### config.mk
export PLATFORM = asap7
export DESIGN_NAME = ffa_req_arbiter
export DESIGN_NICKNAME = d
export VERILOG_FILES = /design/src/rtl/ffa_pkg.sv /design/src/rtl/ffa_rsp_fifo.sv /design/src/rtl/ffa_req_arbiter.sv
export SDC_FILE = /design/constraint.sdc
export NUM_CORES = 1
export LEC_CHECK = 0
export BUFFER_PORTS_ARGS = -buffer_cell BUFx2_ASAP7_75t_R
export CAP_MARGIN = 30
export CORE_UTILIZATION = 59
export CORNER = TC
export DETAILED_ROUTE_END_ITERATION = 7
export PLACE_DENSITY = 0.84
export SKIP_CTS_REPAIR_TIMING = 1
export SLEW_MARGIN = 25
export SYNTH_ARGS = -nofsm -noshare
export SYNTH_HDL_FRONTEND = slang
export SYNTH_SLANG_ARGS = --single-unit
### constraint.sdc
# times in ps, capacitances in fF
create_clock -name clk -period 360 [get_ports clk]
set_clock_uncertainty 10 [all_clocks]
set_input_delay 0 -clock clk [delete_from_list [all_inputs] [get_ports clk]]
set_output_delay 0 -clock clk [all_outputs]
set_load 2 [all_outputs]
### src/rtl/ffa_pkg.sv
// Shared widths and grant encoding for the flip-flop-array request front-end.
package ffa_pkg;

    localparam int FFA_DATA_W = 8;
    localparam int FFA_ADDR_W = 3;

    typedef enum logic {
        GNT_WR = 1'b0,
        GNT_RD = 1'b1
    } ffa_grant_e;

endpackage

### src/rtl/ffa_rsp_fifo.sv
// Read-response queue: small FIFO with a combinational head, push/pop allowed together at any count.
module ffa_rsp_fifo
    import ffa_pkg::*;
#(
    parameter int DATA_W    = FFA_DATA_W,
    parameter int RSP_DEPTH = 4
) (
    input  logic                       clk,
    input  logic                       resetn,
    input  logic                       push,
    input  logic [DATA_W-1:0]          push_data,
    input  logic                       pop,
    output logic [DATA_W-1:0]          pop_data,
    output logic [$clog2(RSP_DEPTH):0] count,
    output logic                       empty,
    output logic                       full
);

    localparam int AW = $clog2(RSP_DEPTH);

    logic [DATA_W-1:0] entry_q [RSP_DEPTH];
    logic [AW-1:0]     wr_ptr_reg;
    logic [AW-1:0]     rd_ptr_reg;
    logic [AW:0]       count_reg;

    // Entries are reset so the head reads as zero out of reset.
    generate
        for (genvar gi = 0; gi < RSP_DEPTH; gi++) begin : g_entry
            logic [DATA_W-1:0] entry_reg;

            always_ff @(posedge clk or negedge resetn) begin
                if (!resetn) begin
                    entry_reg <= '0;
                end else if (push && (wr_ptr_reg == AW'(gi))) begin
                    entry_reg <= push_data;
                end
            end

            assign entry_q[gi] = entry_reg;
        end
    endgenerate

    always_ff @(posedge clk or negedge resetn) begin
        if (!resetn) begin
            wr_ptr_reg <= '0;
            rd_ptr_reg <= '0;
            count_reg  <= '0;
        end else begin
            if (push) begin
                wr_ptr_reg <= wr_ptr_reg + AW'(1);
            end
            if (pop) begin
                rd_ptr_reg <= rd_ptr_reg + AW'(1);
            end
            case ({push, pop})
                2'b10:   count_reg <= count_reg + (AW+1)'(1);
                2'b01:   count_reg <= count_reg - (AW+1)'(1);
                default: count_reg <= count_reg;
            endcase
        end
    end

    assign pop_data = entry_q[rd_ptr_reg];
    assign count    = count_reg;
    assign empty    = (count_reg == '0);
    assign full     = (count_reg == (AW+1)'(RSP_DEPTH));

endmodule

### src/rtl/ffa_req_arbiter.sv
// Serialises write/read requests onto the flip-flop array and queues read data.
// FFA_ARB_RR_EN selects round-robin arbitration; otherwise writes have fixed priority.
module ffa_req_arbiter
    import ffa_pkg::*;
#(
    parameter int DATA_W    = FFA_DATA_W,
    parameter int ADDR_W    = FFA_ADDR_W,
    parameter int RSP_DEPTH = 4
) (
    input  logic              clk,
    input  logic              resetn,

    input  logic              wreq_valid,
    output logic              wreq_ready,
    input  logic [ADDR_W-1:0] wreq_addr,
    input  logic [DATA_W-1:0] wreq_data,

    input  logic              rreq_valid,
    output logic              rreq_ready,
    input  logic [ADDR_W-1:0] rreq_addr,

    output logic              rrsp_valid,
    input  logic              rrsp_ready,
    output logic [DATA_W-1:0] rrsp_data,

    output logic [DATA_W-1:0] arr_din,
    output logic [ADDR_W-1:0] arr_addr,
    output logic              arr_wr,
    output logic              arr_rd,
    input  logic [DATA_W-1:0] arr_dout,
    input  logic              arr_error,

    output logic              err_sticky
);

    localparam int CW = $clog2(RSP_DEPTH) + 1;

    logic [DATA_W-1:0] arr_din_reg;
    logic [ADDR_W-1:0] arr_addr_reg;
    logic              arr_wr_reg;
    logic              arr_rd_reg;     // this is the s1 stage of the read pipeline
    logic              s2_reg;
    logic              err_sticky_reg;

    logic [CW-1:0]     q_count;
    logic              q_empty;
    logic              q_full;
    logic              q_pop;
    logic [CW:0]       credit_used;
    logic              rd_elig;
    logic              grant_wr;
    logic              grant_rd;

    // Reads already issued to the array reserve a queue slot until they are pushed.
    always_comb begin
        credit_used = (CW+1)'(q_count) + (CW+1)'(arr_rd_reg) + (CW+1)'(s2_reg);
        rd_elig     = rreq_valid && !q_full && (credit_used < (CW+1)'(RSP_DEPTH));
    end

`ifdef FFA_ARB_RR_EN
    ffa_grant_e last_grant_reg;

    always_comb begin
        grant_wr = 1'b0;
        grant_rd = 1'b0;
        if (wreq_valid && rd_elig) begin
            if (last_grant_reg == GNT_RD) begin
                grant_wr = 1'b1;
            end else begin
                grant_rd = 1'b1;
            end
        end else begin
            grant_wr = wreq_valid;
            grant_rd = rd_elig;
        end
    end

    // Starts as "read" so the first contended cycle favours the write.
    always_ff @(posedge clk or negedge resetn) begin
        if (!resetn) begin
            last_grant_reg <= GNT_RD;
        end else if (grant_wr) begin
            last_grant_reg <= GNT_WR;
        end else if (grant_rd) begin
            last_grant_reg <= GNT_RD;
        end
    end
`else
    always_comb begin
        grant_wr = wreq_valid;
        grant_rd = rd_elig && !wreq_valid;
    end
`endif

    assign wreq_ready = grant_wr;
    assign rreq_ready = grant_rd;

    // Array command register; din only changes for writes so reads leave it alone.
    always_ff @(posedge clk or negedge resetn) begin
        if (!resetn) begin
            arr_wr_reg   <= 1'b0;
            arr_rd_reg   <= 1'b0;
            arr_addr_reg <= '0;
            arr_din_reg  <= '0;
        end else begin
            arr_wr_reg <= grant_wr;
            arr_rd_reg <= grant_rd;
            if (grant_wr) begin
                arr_addr_reg <= wreq_addr;
                arr_din_reg  <= wreq_data;
            end else if (grant_rd) begin
                arr_addr_reg <= rreq_addr;
            end
        end
    end

    always_ff @(posedge clk or negedge resetn) begin
        if (!resetn) begin
            s2_reg         <= 1'b0;
            err_sticky_reg <= 1'b0;
        end else begin
            s2_reg <= arr_rd_reg;
            if (arr_error) begin
                err_sticky_reg <= 1'b1;
            end
        end
    end

    assign q_pop = !q_empty && rrsp_ready;

    ffa_rsp_fifo #(
        .DATA_W    (DATA_W),
        .RSP_DEPTH (RSP_DEPTH)
    ) u_rsp_fifo (
        .clk       (clk),
        .resetn    (resetn),
        .push      (s2_reg),
        .push_data (arr_dout),
        .pop       (q_pop),
        .pop_data  (rrsp_data),
        .count     (q_count),
        .empty     (q_empty),
        .full      (q_full)
    );

    assign rrsp_valid = !q_empty;
    assign arr_din    = arr_din_reg;
    assign arr_addr   = arr_addr_reg;
    assign arr_wr     = arr_wr_reg;
    assign arr_rd     = arr_rd_reg;
    assign err_sticky = err_sticky_reg;

endmodule

==> results_tabular.tex, run 1 <==
\begin{tabular}{lr}
\hline
Metric & Value \\
\hline
\multicolumn{2}{l}{\textbf{STA}} \\
Actual slew at the worst max-slew pin & 157 ps \\
Setup ws final & between 20 and 30 ps \\
Final hold violations & 2 \\
Fmax & 3.01 GHz \\
Hold\_ws & -4.85 ps \\
RSZ-0062 raised after global routing & no \\
Final worst path period need & 332 ps \\
Setup Viol. Count Final & 0 \\
Crit share post-route & 92.3\% \\
Sum of negative setup slack & 0 ps \\
Max\_slew headroom & 50.9\% \\
Fin. max-slew vios & 0 \\
\multicolumn{2}{l}{\textbf{Logic synthesis}} \\
Flip-flop and latch count after synthesis & 54 \\
Library cell with the highest instance count after synthesis & DFFASRHQNx1\_ASAP7\_75t\_R \\
Main area contributors after synthesis & DFFASRHQNx1\_ASAP7\_75t\_R (52\%), AO21x1\_ASAP7\_75t\_R (9.3\%), NOR2x1\_ASAP7\_75t\_R (6.0\%) \\
Mean Syn Cell Area & between 0.1 and 0.15 µm² \\
Synth warnings & 1 \\
Top-area cell type share of the netlist area & 52.1\% \\
Unique masters post-synth & 25 \\
Most frequent cells after synthesis & DFFASRHQNx1\_ASAP7\_75t\_R (54), AO21x1\_ASAP7\_75t\_R (42), INVx1\_ASAP7\_75t\_R (37) \\
Async set-or-reset flop fraction in the synthesized netlist & 100\% \\
Post-synthesis sequential area ratio & approximately 52\% \\
Primary FF master, synth & DFFASRHQNx1\_ASAP7\_75t\_R \\
Synth Cell Area & 39.3 µm² \\
Yosys top cell by area & DFFASRHQNx1\_ASAP7\_75t\_R \\
Gate count after technology mapping & 270 \\
\multicolumn{2}{l}{\textbf{Placed design}} \\
Post-DP HPWL & between 400 and 500 µm \\
\# port buffers & 52 \\
Placement Setup Slack & around 73 ps \\
Number of cells after detailed placement & roughly 420 \\
Global placement routability congestion & 0.530 \\
Cell area after placement & $\sim$45 µm² \\
\multicolumn{2}{l}{\textbf{Power and ir drop}} \\
PwrDens & between 10000 and 15000 nW/µm² \\
Leak & 35.2 nW \\
Overall power after layout & approximately 0.81 mW \\
Maximum resistive drop on vdd & around 4600 µV \\
\multicolumn{2}{l}{\textbf{Floorplan}} \\
Number of placement rows & 29 \\
Die Span Y & $\sim$10 µm \\
Core Footprint & approximately 63 µm² \\
Starting density of the core & 62.0\% \\
Horizontal die dimension & 10.2 µm \\
Die Footprint & 103 µm² \\
\# IOs & 53 \\
\multicolumn{2}{l}{\textbf{Run status}} \\
Run status & complete, but fails checks \\
Violations in the final reports & negative hold slack \\
\multicolumn{2}{l}{\textbf{Job}} \\
Maximum capacitance violations & 0 \\
\multicolumn{2}{l}{\textbf{Setup path}} \\
Capturing point of the worst reg2reg path & arr\_addr[1] \\
Req. time, crit path & 401 ps \\
Startpoint class of the critical path & flip-flop \\
Setup CP Type & flip-flop to flip-flop \\
Largest fanout of any net on the critical path & 12 \\
Reg2Reg Launch Point & s2\_reg \\
Flop-to-flop setup slack & around 28 ps \\
Arrival time reported for the critical path endpoint & between 300 and 400 ps \\
Depth of the most critical reg-to-reg path & 6 \\
Critical Path End Type & flip-flop \\
\multicolumn{2}{l}{\textbf{Hold path}} \\
Worst Hold Class & input port to flip-flop \\
Worst Min Path Start & wreq\_data[5] \\
Endpoint of the worst hold path & arr\_din[5] \\
WHS Path Cells & 5 \\
\multicolumn{2}{l}{\textbf{CTS}} \\
CTS sink cnt & 54 \\
Clock edge transition at the registers on the reported setup and hold paths & 50 ps \\
Number of levels in the clock H-tree & 2 \\
CTS tree & done \\
Number of buffers added by the clock tree synthesis step & 5 \\
Clock Path Buffers & 2 \\
Master cell of the clock root buffer & BUFx2\_ASAP7\_75t\_R \\
Clock latency on the worst-skew pair & between 50 and 60 ps \\
\multicolumn{2}{l}{\textbf{Final layout}} \\
Final core occ & 85.4\% \\
Multi-input gate area & between 15 and 20 µm² \\
Number of filler cells placed in the layout & 259 \\
Area overhead of the layout relative to synthesis & 37.7\% \\
Final cell area excluding filler cells & 54.1 µm² \\
Layout net count & 498 \\
Final cell count without fillers & 528 \\
Sequential cell area in the final layout & 20.5 µm² \\
Flip-flop count of the largest register, all copies and words added & 32 \\
Share of post-route cells with drive strength above 1 & $\sim$45\% \\
\# diodes & 0 \\
\multicolumn{2}{l}{\textbf{Route}} \\
WL per Instance & 1.73 µm \\
Wire length reported by the detailed router & 914 µm \\
Via count & 3256 \\
First-pass detailed-route iteration total & 4 \\
Mean number of vias per cell & 6.17 \\
Number of nets with antenna violations after detailed routing & 0 \\
\# DRC & 0 \\
Initial detailed-routing violation count & between 80 and 90 \\
\multicolumn{2}{l}{\textbf{Global routing}} \\
GRT Util Overall & 8.22\% \\
Wire length of the first global-routing pass & 1080 µm \\
Total grt overflow & 0 \\
Pin count of the biggest net entering global routing & 55 \\
Via count of the first global-routing pass & 2499 \\
\hline
\end{tabular}
layer usage:
layer | vias up | wire [µm] | global-route usage (%)
M7 | - | 0 | 0
M3 | 293 | 486 | 16.0
M5 | 0 | 31 | 2.73
M6 | 0 | 0 | 0
M2 | 1721 | 282 | 17.9
M1 | 1203 | - | -
M4 | 39 | 114 | 3.91
kinds of logic after synthesis:
group	Yosys count	synth area share [%]
AOI/OAI and AO/OA	75	19.0
xor gates and xnor gates	5	2.04
buffers and inverters	57	9.08
DFF	54	52.1
other	1	0.111
and+or+nand+nor	78	17.7
placed cells by master, fill, tap and decap left out, types with 3 or more instances in the layout:
| cell | n |
|---|---|
| AND3x1_ASAP7_75t_R | 6 |
| OA211x2_ASAP7_75t_R | 9 |
| BUFx3_ASAP7_75t_R | 3 |
| OA21x2_ASAP7_75t_R | 17 |
| TIEHIx1_ASAP7_75t_R | 54 |
| AND2x2_ASAP7_75t_R | 9 |
| NOR2x1_ASAP7_75t_R | 27 |
| DFFASRHQNx1_ASAP7_75t_R | 54 |
| NAND2x1_ASAP7_75t_R | 25 |
| XNOR2x2_ASAP7_75t_R | 4 |
| OAI21x1_ASAP7_75t_R | 3 |
| AO21x1_ASAP7_75t_R | 42 |
| BUFx2_ASAP7_75t_R | 160 |
| OR3x1_ASAP7_75t_R | 5 |
| OA22x2_ASAP7_75t_R | 3 |
| INVx1_ASAP7_75t_R | 37 |
final cells by class:
class,instances,share of cell area [%]
tie,54,4.36
timing repair buffer,160,22.4
multi-input combinational,158,28.1
clock inverter,1,0.135
clock buffer,6,0.996
sequential,54,37.8
inverter,37,2.99
tap,58,3.12
worst max-delay path, stage by stage (launching register included):
cell and delay, ps:
DFFASRHQNx1_ASAP7_75t_R 107, AO211x2_ASAP7_75t_R 49, AND5x1_ASAP7_75t_R 67, AO21x1_ASAP7_75t_R 31, OA22x2_ASAP7_75t_R 23, BUFx2_ASAP7_75t_R 17, BUFx2_ASAP7_75t_R 17
where the power goes:
group	internal, mW	total, mW	switching, mW
combinational	0.225	0.398	0.173
sequential	0.262	0.334	0.0726
clock	0.0248	0.0798	0.0550
worst max path at each step:
stage                                   from                            endpoint  slack (ps)  cells after the start
floorplan                             s2_reg  u_rsp_fifo.g_entry[3].entry_reg[7]         117                      6
global placement                      s2_reg                         arr_addr[2]          78                      4
detailed placement                    s2_reg                         arr_addr[2]          73                      4
CTS                 u_rsp_fifo.rd_ptr_reg[0]                        rrsp_data[7]          36                      4
global route                          s2_reg                          rreq_ready          19                      3
finish                                s2_reg                         arr_addr[1]          28                      6
(Power assumes the default switching activity.)
==> run 2, diff against run 1 <==
Settings changed: HOLD_SLACK_MARGIN set to 5.0.
==> run 2 against run 1 <==
Compared with the run above:
- the run still ends with negative hold slack unresolved
- sequential power about the same
- flip-flop and latch count unchanged
- worst hold slack got worse by 11 ps
- final cell count decreased by 0.38%
- non-clock buffer count decreased by 2
==> results_tabular.tex, run 2 (synthesized netlist as in run 1, its figures left out) <==
\begin{tabular}{lr}
\hline
Metric & Value \\
\hline
\multicolumn{2}{l}{\textbf{Setup path}} \\
Slowest stage cell, crit path & DFFASRHQNx1\_ASAP7\_75t\_R \\
Dominant delay contributor by cell family on the critical path & flip-flops \\
Critical Path End Type & flip-flop \\
Crit path depth & 6 (unchanged) \\
Depth of the most critical reg-to-reg path & 6 (unchanged) \\
Cell repeated most along the worst path & BUFx2\_ASAP7\_75t\_R \\
Arrival time reported for the critical path endpoint & 374 ps (about the same) \\
Slowest Stage Delay on Critical Path & 108 ps (about the same) \\
Req. time, crit path & 401 ps (about the same) \\
Cells along the critical path & AO211x2 -> AND5x1 -> AO21x1 -> OA22x2 -> BUFx2 -> BUFx2 \\
Startpoint class of the critical path & flip-flop \\
Largest fanout of any net on the critical path & 12 (unchanged) \\
Reg2Reg Launch Point & s2\_reg \\
Setup CP Type & flip-flop to flip-flop \\
WP buf/inv & 2 (unchanged) \\
Flop-to-flop setup slack & 27 ps (about the same) \\
Capturing point of the worst reg2reg path & arr\_addr[2] \\
\multicolumn{2}{l}{\textbf{Placed design}} \\
Global placement routability congestion & 0.530 (unchanged) \\
\# port buffers & 52 (unchanged) \\
Placement Setup Slack & 73.4 ps (unchanged) \\
Post-DP HPWL & 460 µm (unchanged) \\
\multicolumn{2}{l}{\textbf{Power and ir drop}} \\
Part of the power in combinational logic & 49.0\% (about the same) \\
Clock network fraction of total power & 9.7\% (about the same) \\
Leak & 35.0 nW (-0.38\%) \\
Share of total power in sequential cells & 41.3\% (about the same) \\
Switching power total & 0.298 mW (-0.65\%) \\
Internal power consumption & 0.511 mW (-0.10\%) \\
Maximum resistive drop on vdd & 4490 µV (-3.4\%) \\
PwrDens & 15000 nW/µm² (about the same) \\
Fraction of power spent switching nets & 36.8\% (-0.13 points) \\
Overall power after layout & 0.809 mW (-0.31\%) \\
\multicolumn{2}{l}{\textbf{Global routing}} \\
Total grt overflow & 0 (unchanged) \\
Via count of the first global-routing pass & 2499 (unchanged) \\
Pin count of the biggest net entering global routing & 55 (unchanged) \\
Wire length of the first global-routing pass & 1080 µm (unchanged) \\
GRT Util Overall & 8.22\% (unchanged) \\
\multicolumn{2}{l}{\textbf{Hold path}} \\
Worst Hold Class & input port to flip-flop \\
Worst Min Path Start & rreq\_addr[0] \\
Endpoint of the worst hold path & arr\_addr[0] \\
WHS Path Cells & 4 (-1) \\
\multicolumn{2}{l}{\textbf{Floorplan}} \\
Die Footprint & 103 µm² (unchanged) \\
Die Span Y & 10.2 µm (unchanged) \\
Core Footprint & 63.4 µm² (unchanged) \\
Horizontal die dimension & 10.2 µm (unchanged) \\
\# IOs & 53 (unchanged) \\
Number of placement rows & 29 (unchanged) \\
Starting density of the core & 62.0\% (unchanged) \\
\multicolumn{2}{l}{\textbf{STA}} \\
Hold\_ws & -15.6 ps (-10.7 ps) \\
Max\_slew headroom & 50.2\% (-0.75 points) \\
Crit share post-route & 92.5\% (+0.20 points) \\
RSZ-0062 raised after global routing & no \\
Setup ws final & 27.0 ps (-0.737 ps) \\
Setup Viol. Count Final & 0 (unchanged) \\
Fin. max-slew vios & 0 (unchanged) \\
Actual slew at the worst max-slew pin & 160 ps (+2.42 ps) \\
Final worst path period need & 333 ps (+0.737 ps) \\
Final hold violations & 4 (+2) \\
Sum of negative setup slack & 0 ps (unchanged) \\
Fmax & 3.00 GHz (-0.22\%) \\
\multicolumn{2}{l}{\textbf{Route}} \\
\# DRC & 0 (unchanged) \\
Via count & 3255 (-0.031\%) \\
First-pass detailed-route iteration total & 4 (unchanged) \\
Initial detailed-routing violation count & 118 (+33\%) \\
Amount of wire on M4 after detailed routing & 118 µm (+3.5\%) \\
M2 WL & 283 µm (+0.35\%) \\
Number of nets with antenna violations after detailed routing & 0 (unchanged) \\
Mean number of vias per cell & 6.19 (+0.35\%) \\
WL per Instance & 1.75 µm (+1.0\%) \\
Wire length reported by the detailed router & 920 µm (+0.66\%) \\
M3 Routed Length & 490 µm (+0.82\%) \\
\multicolumn{2}{l}{\textbf{CTS}} \\
Number of levels in the clock H-tree & 2 (unchanged) \\
CTS tree & done \\
Clock Path Buffers & 2 (unchanged) \\
Number of buffers added by the clock tree synthesis step & 5 (unchanged) \\
Master cell of the clock root buffer & BUFx2\_ASAP7\_75t\_R \\
Clock edge transition at the registers on the reported setup and hold paths & 49 ps (about the same) \\
Clock latency on the worst-skew pair & 59 ps (about the same) \\
CTS sink cnt & 54 (unchanged) \\
\multicolumn{2}{l}{\textbf{Final layout}} \\
Area overhead of the layout relative to synthesis & 37.3\% \\
Layout net count & 496 (-0.40\%) \\
Sequential cell area in the final layout & 20.5 µm² (unchanged) \\
Multi-input gate area & 15.2 µm² (unchanged) \\
Number of filler cells placed in the layout & 250 (-3.5\%) \\
Most common cell after layout, fill and taps aside & BUFx2\_ASAP7\_75t\_R \\
Commonest cells after routing, fill and taps aside & BUFx2\_ASAP7\_75t\_R (158), DFFASRHQNx1\_ASAP7\_75t\_R (54), TIEHIx1\_ASAP7\_75t\_R (54), AO21x1\_ASAP7\_75t\_R (42), INVx1\_ASAP7\_75t\_R (37) \\
\# diodes & 0 (unchanged) \\
Flip-flop count of the largest register, all copies and words added & 32 (unchanged) \\
Share of post-route cells with drive strength above 1 & 45.1\% (-0.23 points) \\
Final core occ & 85.1\% (-0.23 points) \\
\multicolumn{2}{l}{\textbf{Run status}} \\
Violations in the final reports & negative hold slack \\
Run status & complete, but fails checks \\
\multicolumn{2}{l}{\textbf{Job}} \\
Maximum capacitance violations & 0 (unchanged) \\
\hline
\end{tabular}
[run 2: changes by cell type in the layout (fill, tap and decap cells not counted)]
cell               previous run  this run
BUFx2_ASAP7_75t_R           160       158
[run 2: area by class of cell]
cell class	count	share of cell area, %
sequential	54	37.9
tie	54	4.37
clock inverter	1	0.135
inverter	37	3.00
tap	58	3.13
multi-input combinational	158	28.2
clock buffer	6	0.999
timing repair buffer	158	22.2
[run 2: how the worst max path moves through the flow]
stage	from	end	slack (ps)
after floorplan	s2_reg	u_rsp_fifo.g_entry[3].entry_reg[7]	117
after global placement	s2_reg	arr_addr[2]	78
after detailed placement	s2_reg	arr_addr[2]	73
after CTS	u_rsp_fifo.rd_ptr_reg[0]	rrsp_data[7]	36
after global routing	s2_reg	rreq_ready	21
final	s2_reg	arr_addr[2]	27
[run 2: layer usage]
| metal | GRT usage (%) | share of wire (%) | vias up |
|---|---|---|---|
| M2 | 17.9 | 31 | 1710 |
| M3 | 16.0 | 53 | 307 |
| M5 | 2.73 | 3.0 | 0 |
| M4 | 3.91 | 13 | 39 |
| M6 | 0 | 0 | 0 |
| M1 | - | - | 1199 |
| M7 | 0 | 0 | - |
[run 2: power groups by stage]
stage | logic (mW) | registers (mW) | clock network (mW)
after floorplan | 0.321 | 0.316 | 0
after global placement | 0.347 | 0.336 | 0
after detailed placement | 0.352 | 0.337 | 0
after CTS | 0.353 | 0.331 | 0.0773
after global routing | 0.413 | 0.338 | 0.0828
final | 0.397 | 0.334 | 0.0786
[run 2: tightest hold or removal path, delay by kind of cell]
kind | cells | cell delay, ps
buffers and inverters | 2 | 34
AOI/OAI and AO/OA | 2 | 43
[run 2: stage by stage]
| stage | std cells | cell area, µm² |
|---|---|---|
| 2_1_floorplan | 323 | 41.6 |
| 3_3_place_gp | 416 | 45.4 |
| 3_5_place_dp | 416 | 45.4 |
| 4_1_cts | 423 | 46.0 |
| 5_1_grt | 526 | 54.0 |
| 6_report | 526 | 54.0 |
==> run 3, diff against run 2 <==
Settings changed: RECOVER_POWER set to 25.
==> run 3 against run 2 <==
Compared with the run above:
- the run still ends with negative hold slack unresolved
- cell area shrank 0.46%
- clock power about the same
- critical path depth unchanged
- critical endpoint unchanged
- worst setup slack worse by 0.20 ps
- count of clock-buffer cells in the layout did not move
- routed wire length shrank 0.11%
==> results_tabular.tex, run 3 (synthesized netlist as in run 1, its figures left out) <==
\begin{tabular}{lr}
\hline
Metric & Value \\
\hline
\multicolumn{2}{l}{\textbf{Run status}} \\
Run status & complete, but fails checks \\
Violations in the final reports & negative hold slack \\
\multicolumn{2}{l}{\textbf{Final layout}} \\
Layout net count & 496 (unchanged) \\
Final core occ & 84.7\% (-0.39 points) \\
Number of filler cells placed in the layout & 249 (-0.40\%) \\
Flip-flop count of the largest register, all copies and words added & 32 (unchanged) \\
Sequential cell area in the final layout & 20.5 µm² (unchanged) \\
\# diodes & 0 (unchanged) \\
Most common cell after layout, fill and taps aside & BUFx2\_ASAP7\_75t\_R \\
Share of post-route cells with drive strength above 1 & 45.1\% (unchanged) \\
Commonest cells after routing, fill and taps aside & BUFx2\_ASAP7\_75t\_R (159), DFFASRHQNx1\_ASAP7\_75t\_R (54), TIEHIx1\_ASAP7\_75t\_R (54), AO21x1\_ASAP7\_75t\_R (42), INVx1\_ASAP7\_75t\_R (37) \\
Final cell area excluding filler cells & 53.7 µm² (-0.46\%) \\
Multi-input gate area & 15.2 µm² (unchanged) \\
Final cell count without fillers & 526 (unchanged) \\
Area overhead of the layout relative to synthesis & 36.7\% \\
\multicolumn{2}{l}{\textbf{Floorplan}} \\
Die Span Y & 10.2 µm (unchanged) \\
Core Footprint & 63.4 µm² (unchanged) \\
\# IOs & 53 (unchanged) \\
Starting density of the core & 62.0\% (unchanged) \\
Number of placement rows & 29 (unchanged) \\
Horizontal die dimension & 10.2 µm (unchanged) \\
Die Footprint & 103 µm² (unchanged) \\
\multicolumn{2}{l}{\textbf{STA}} \\
Actual slew at the worst max-slew pin & 160 ps (+0.00551 ps) \\
Hold\_ws & -15.4 ps (+0.224 ps) \\
Max\_slew headroom & 50.2\% (about the same) \\
Fin. max-slew vios & 0 (unchanged) \\
Setup Viol. Count Final & 0 (unchanged) \\
Setup ws final & 26.8 ps (-0.204 ps) \\
Fmax & 3.00 GHz (about the same) \\
RSZ-0062 raised after global routing & no \\
Final hold violations & 4 (unchanged) \\
Final worst path period need & 333 ps (+0.204 ps) \\
Crit share post-route & 92.6\% (about the same) \\
Sum of negative setup slack & 0 ps (unchanged) \\
\multicolumn{2}{l}{\textbf{Route}} \\
\# DRC & 0 (unchanged) \\
Number of nets with antenna violations after detailed routing & 0 (unchanged) \\
First-pass detailed-route iteration total & 4 (unchanged) \\
Mean number of vias per cell & 6.21 (+0.31\%) \\
Initial detailed-routing violation count & 118 (unchanged) \\
Wire length reported by the detailed router & 919 µm (-0.11\%) \\
Via count & 3265 (+0.31\%) \\
WL per Instance & 1.75 µm (-0.11\%) \\
\multicolumn{2}{l}{\textbf{Setup path}} \\
Flop-to-flop setup slack & 27 ps (about the same) \\
Largest fanout of any net on the critical path & 12 (unchanged) \\
Req. time, crit path & 401 ps (about the same) \\
Arrival time reported for the critical path endpoint & 374 ps (about the same) \\
Critical Path End Type & flip-flop \\
Setup CP Type & flip-flop to flip-flop \\
Startpoint class of the critical path & flip-flop \\
\multicolumn{2}{l}{\textbf{Global routing}} \\
GRT Util Overall & 8.22\% (unchanged) \\
GR Util M3 & 16.0\% (unchanged) \\
Via count of the first global-routing pass & 2499 (unchanged) \\
Pin count of the biggest net entering global routing & 55 (unchanged) \\
Wire length of the first global-routing pass & 1080 µm (unchanged) \\
M4 track utilization from global routing & 3.91\% (unchanged) \\
Grt peak-use layer & M2 \\
M2 track utilization from global routing & 17.9\% (unchanged) \\
Total grt overflow & 0 (unchanged) \\
\multicolumn{2}{l}{\textbf{Power and ir drop}} \\
Switching power total & 0.298 mW (about the same) \\
Maximum resistive drop on vdd & 4480 µV (about the same) \\
Overall power after layout & 0.808 mW (-0.12\%) \\
Fraction of power spent switching nets & 36.9\% (about the same) \\
PwrDens & 15000 nW/µm² (+0.34\%) \\
Clock network fraction of total power & 9.7\% (about the same) \\
Leak & 34.6 nW (-1.3\%) \\
Share of total power in sequential cells & 41.3\% (about the same) \\
Part of the power in combinational logic & 49.0\% (about the same) \\
Internal power consumption & 0.511 mW (-0.16\%) \\
\multicolumn{2}{l}{\textbf{Placed design}} \\
Cell area after placement & 45.4 µm² (unchanged) \\
Global placement routability congestion & 0.530 (unchanged) \\
\# port buffers & 52 (unchanged) \\
Post-DP HPWL & 460 µm (unchanged) \\
Number of cells after detailed placement & 416 (unchanged) \\
Placement Setup Slack & 73.4 ps (unchanged) \\
\multicolumn{2}{l}{\textbf{CTS}} \\
CTS sink cnt & 54 (unchanged) \\
Clock Path Buffers & 2 (unchanged) \\
Number of levels in the clock H-tree & 2 (unchanged) \\
Clock edge transition at the registers on the reported setup and hold paths & 49 ps (about the same) \\
Master cell of the clock root buffer & BUFx2\_ASAP7\_75t\_R \\
Clock latency on the worst-skew pair & 59 ps (about the same) \\
CTS tree & done \\
Number of buffers added by the clock tree synthesis step & 5 (unchanged) \\
\multicolumn{2}{l}{\textbf{Hold path}} \\
Worst Hold Class & input port to flip-flop \\
\multicolumn{2}{l}{\textbf{Job}} \\
Maximum capacitance violations & 0 (unchanged) \\
\hline
\end{tabular}
-- run 3: cell types whose count changed in the layout (fill, tap and decap cells not counted) --
cell and change:
BUFx2_ASAP7_75t_R +1, BUFx16f_ASAP7_75t_R -1
-- run 3: area by class of cell --
type / count / area share, %
sequential: 54 / 38.1
multi-input combinational: 158 / 28.4
timing repair buffer: 158 / 21.9
tie: 54 / 4.40
tap: 58 / 3.15
inverter: 37 / 3.01
clock buffer: 6 / 1.00
clock inverter: 1 / 0.136
-- run 3: routing by layer --
layer | vias up | share of wire (%) | wire [µm]
M1 | 1199 | - | -
M7 | - | 0 | 0
M5 | 0 | 3.2 | 29
M3 | 310 | 53 | 489
M6 | 0 | 0 | 0
M4 | 41 | 13 | 119
M2 | 1715 | 31 | 281
-- run 3: path summary, 6_finish.rpt --
check                              from                            endpoint  depth (start not counted)
hold / removal             rreq_addr[0]                         arr_addr[0]                          4
max in group asynchronous        resetn  u_rsp_fifo.g_entry[1].entry_reg[2]                          8
min in group asynchronous        resetn                          arr_din[5]                          7
hold reg to reg                  arr_rd                              s2_reg                          1
setup / recovery                 s2_reg                         arr_addr[2]                          6
setup reg to reg                 s2_reg                         arr_addr[2]                          6
-- run 3: worst max-delay path: stages (launching register included) --
cell and delay, ps:
DFFASRHQNx1_ASAP7_75t_R 108, AO211x2_ASAP7_75t_R 50, AND5x1_ASAP7_75t_R 67, AO21x1_ASAP7_75t_R 31
OA22x2_ASAP7_75t_R 22, BUFx2_ASAP7_75t_R 18, BUFx2_ASAP7_75t_R 17
-- run 3: power by group through the flow --
stage,Clock [mW],Combinational (mW),Sequential [mW]
2_1_floorplan,0,0.321,0.316
3_3_place_gp,0,0.347,0.336
3_5_place_dp,0,0.352,0.337
4_1_cts,0.0773,0.353,0.331
5_1_grt,0.0828,0.412,0.338
6_report,0.0786,0.396,0.334
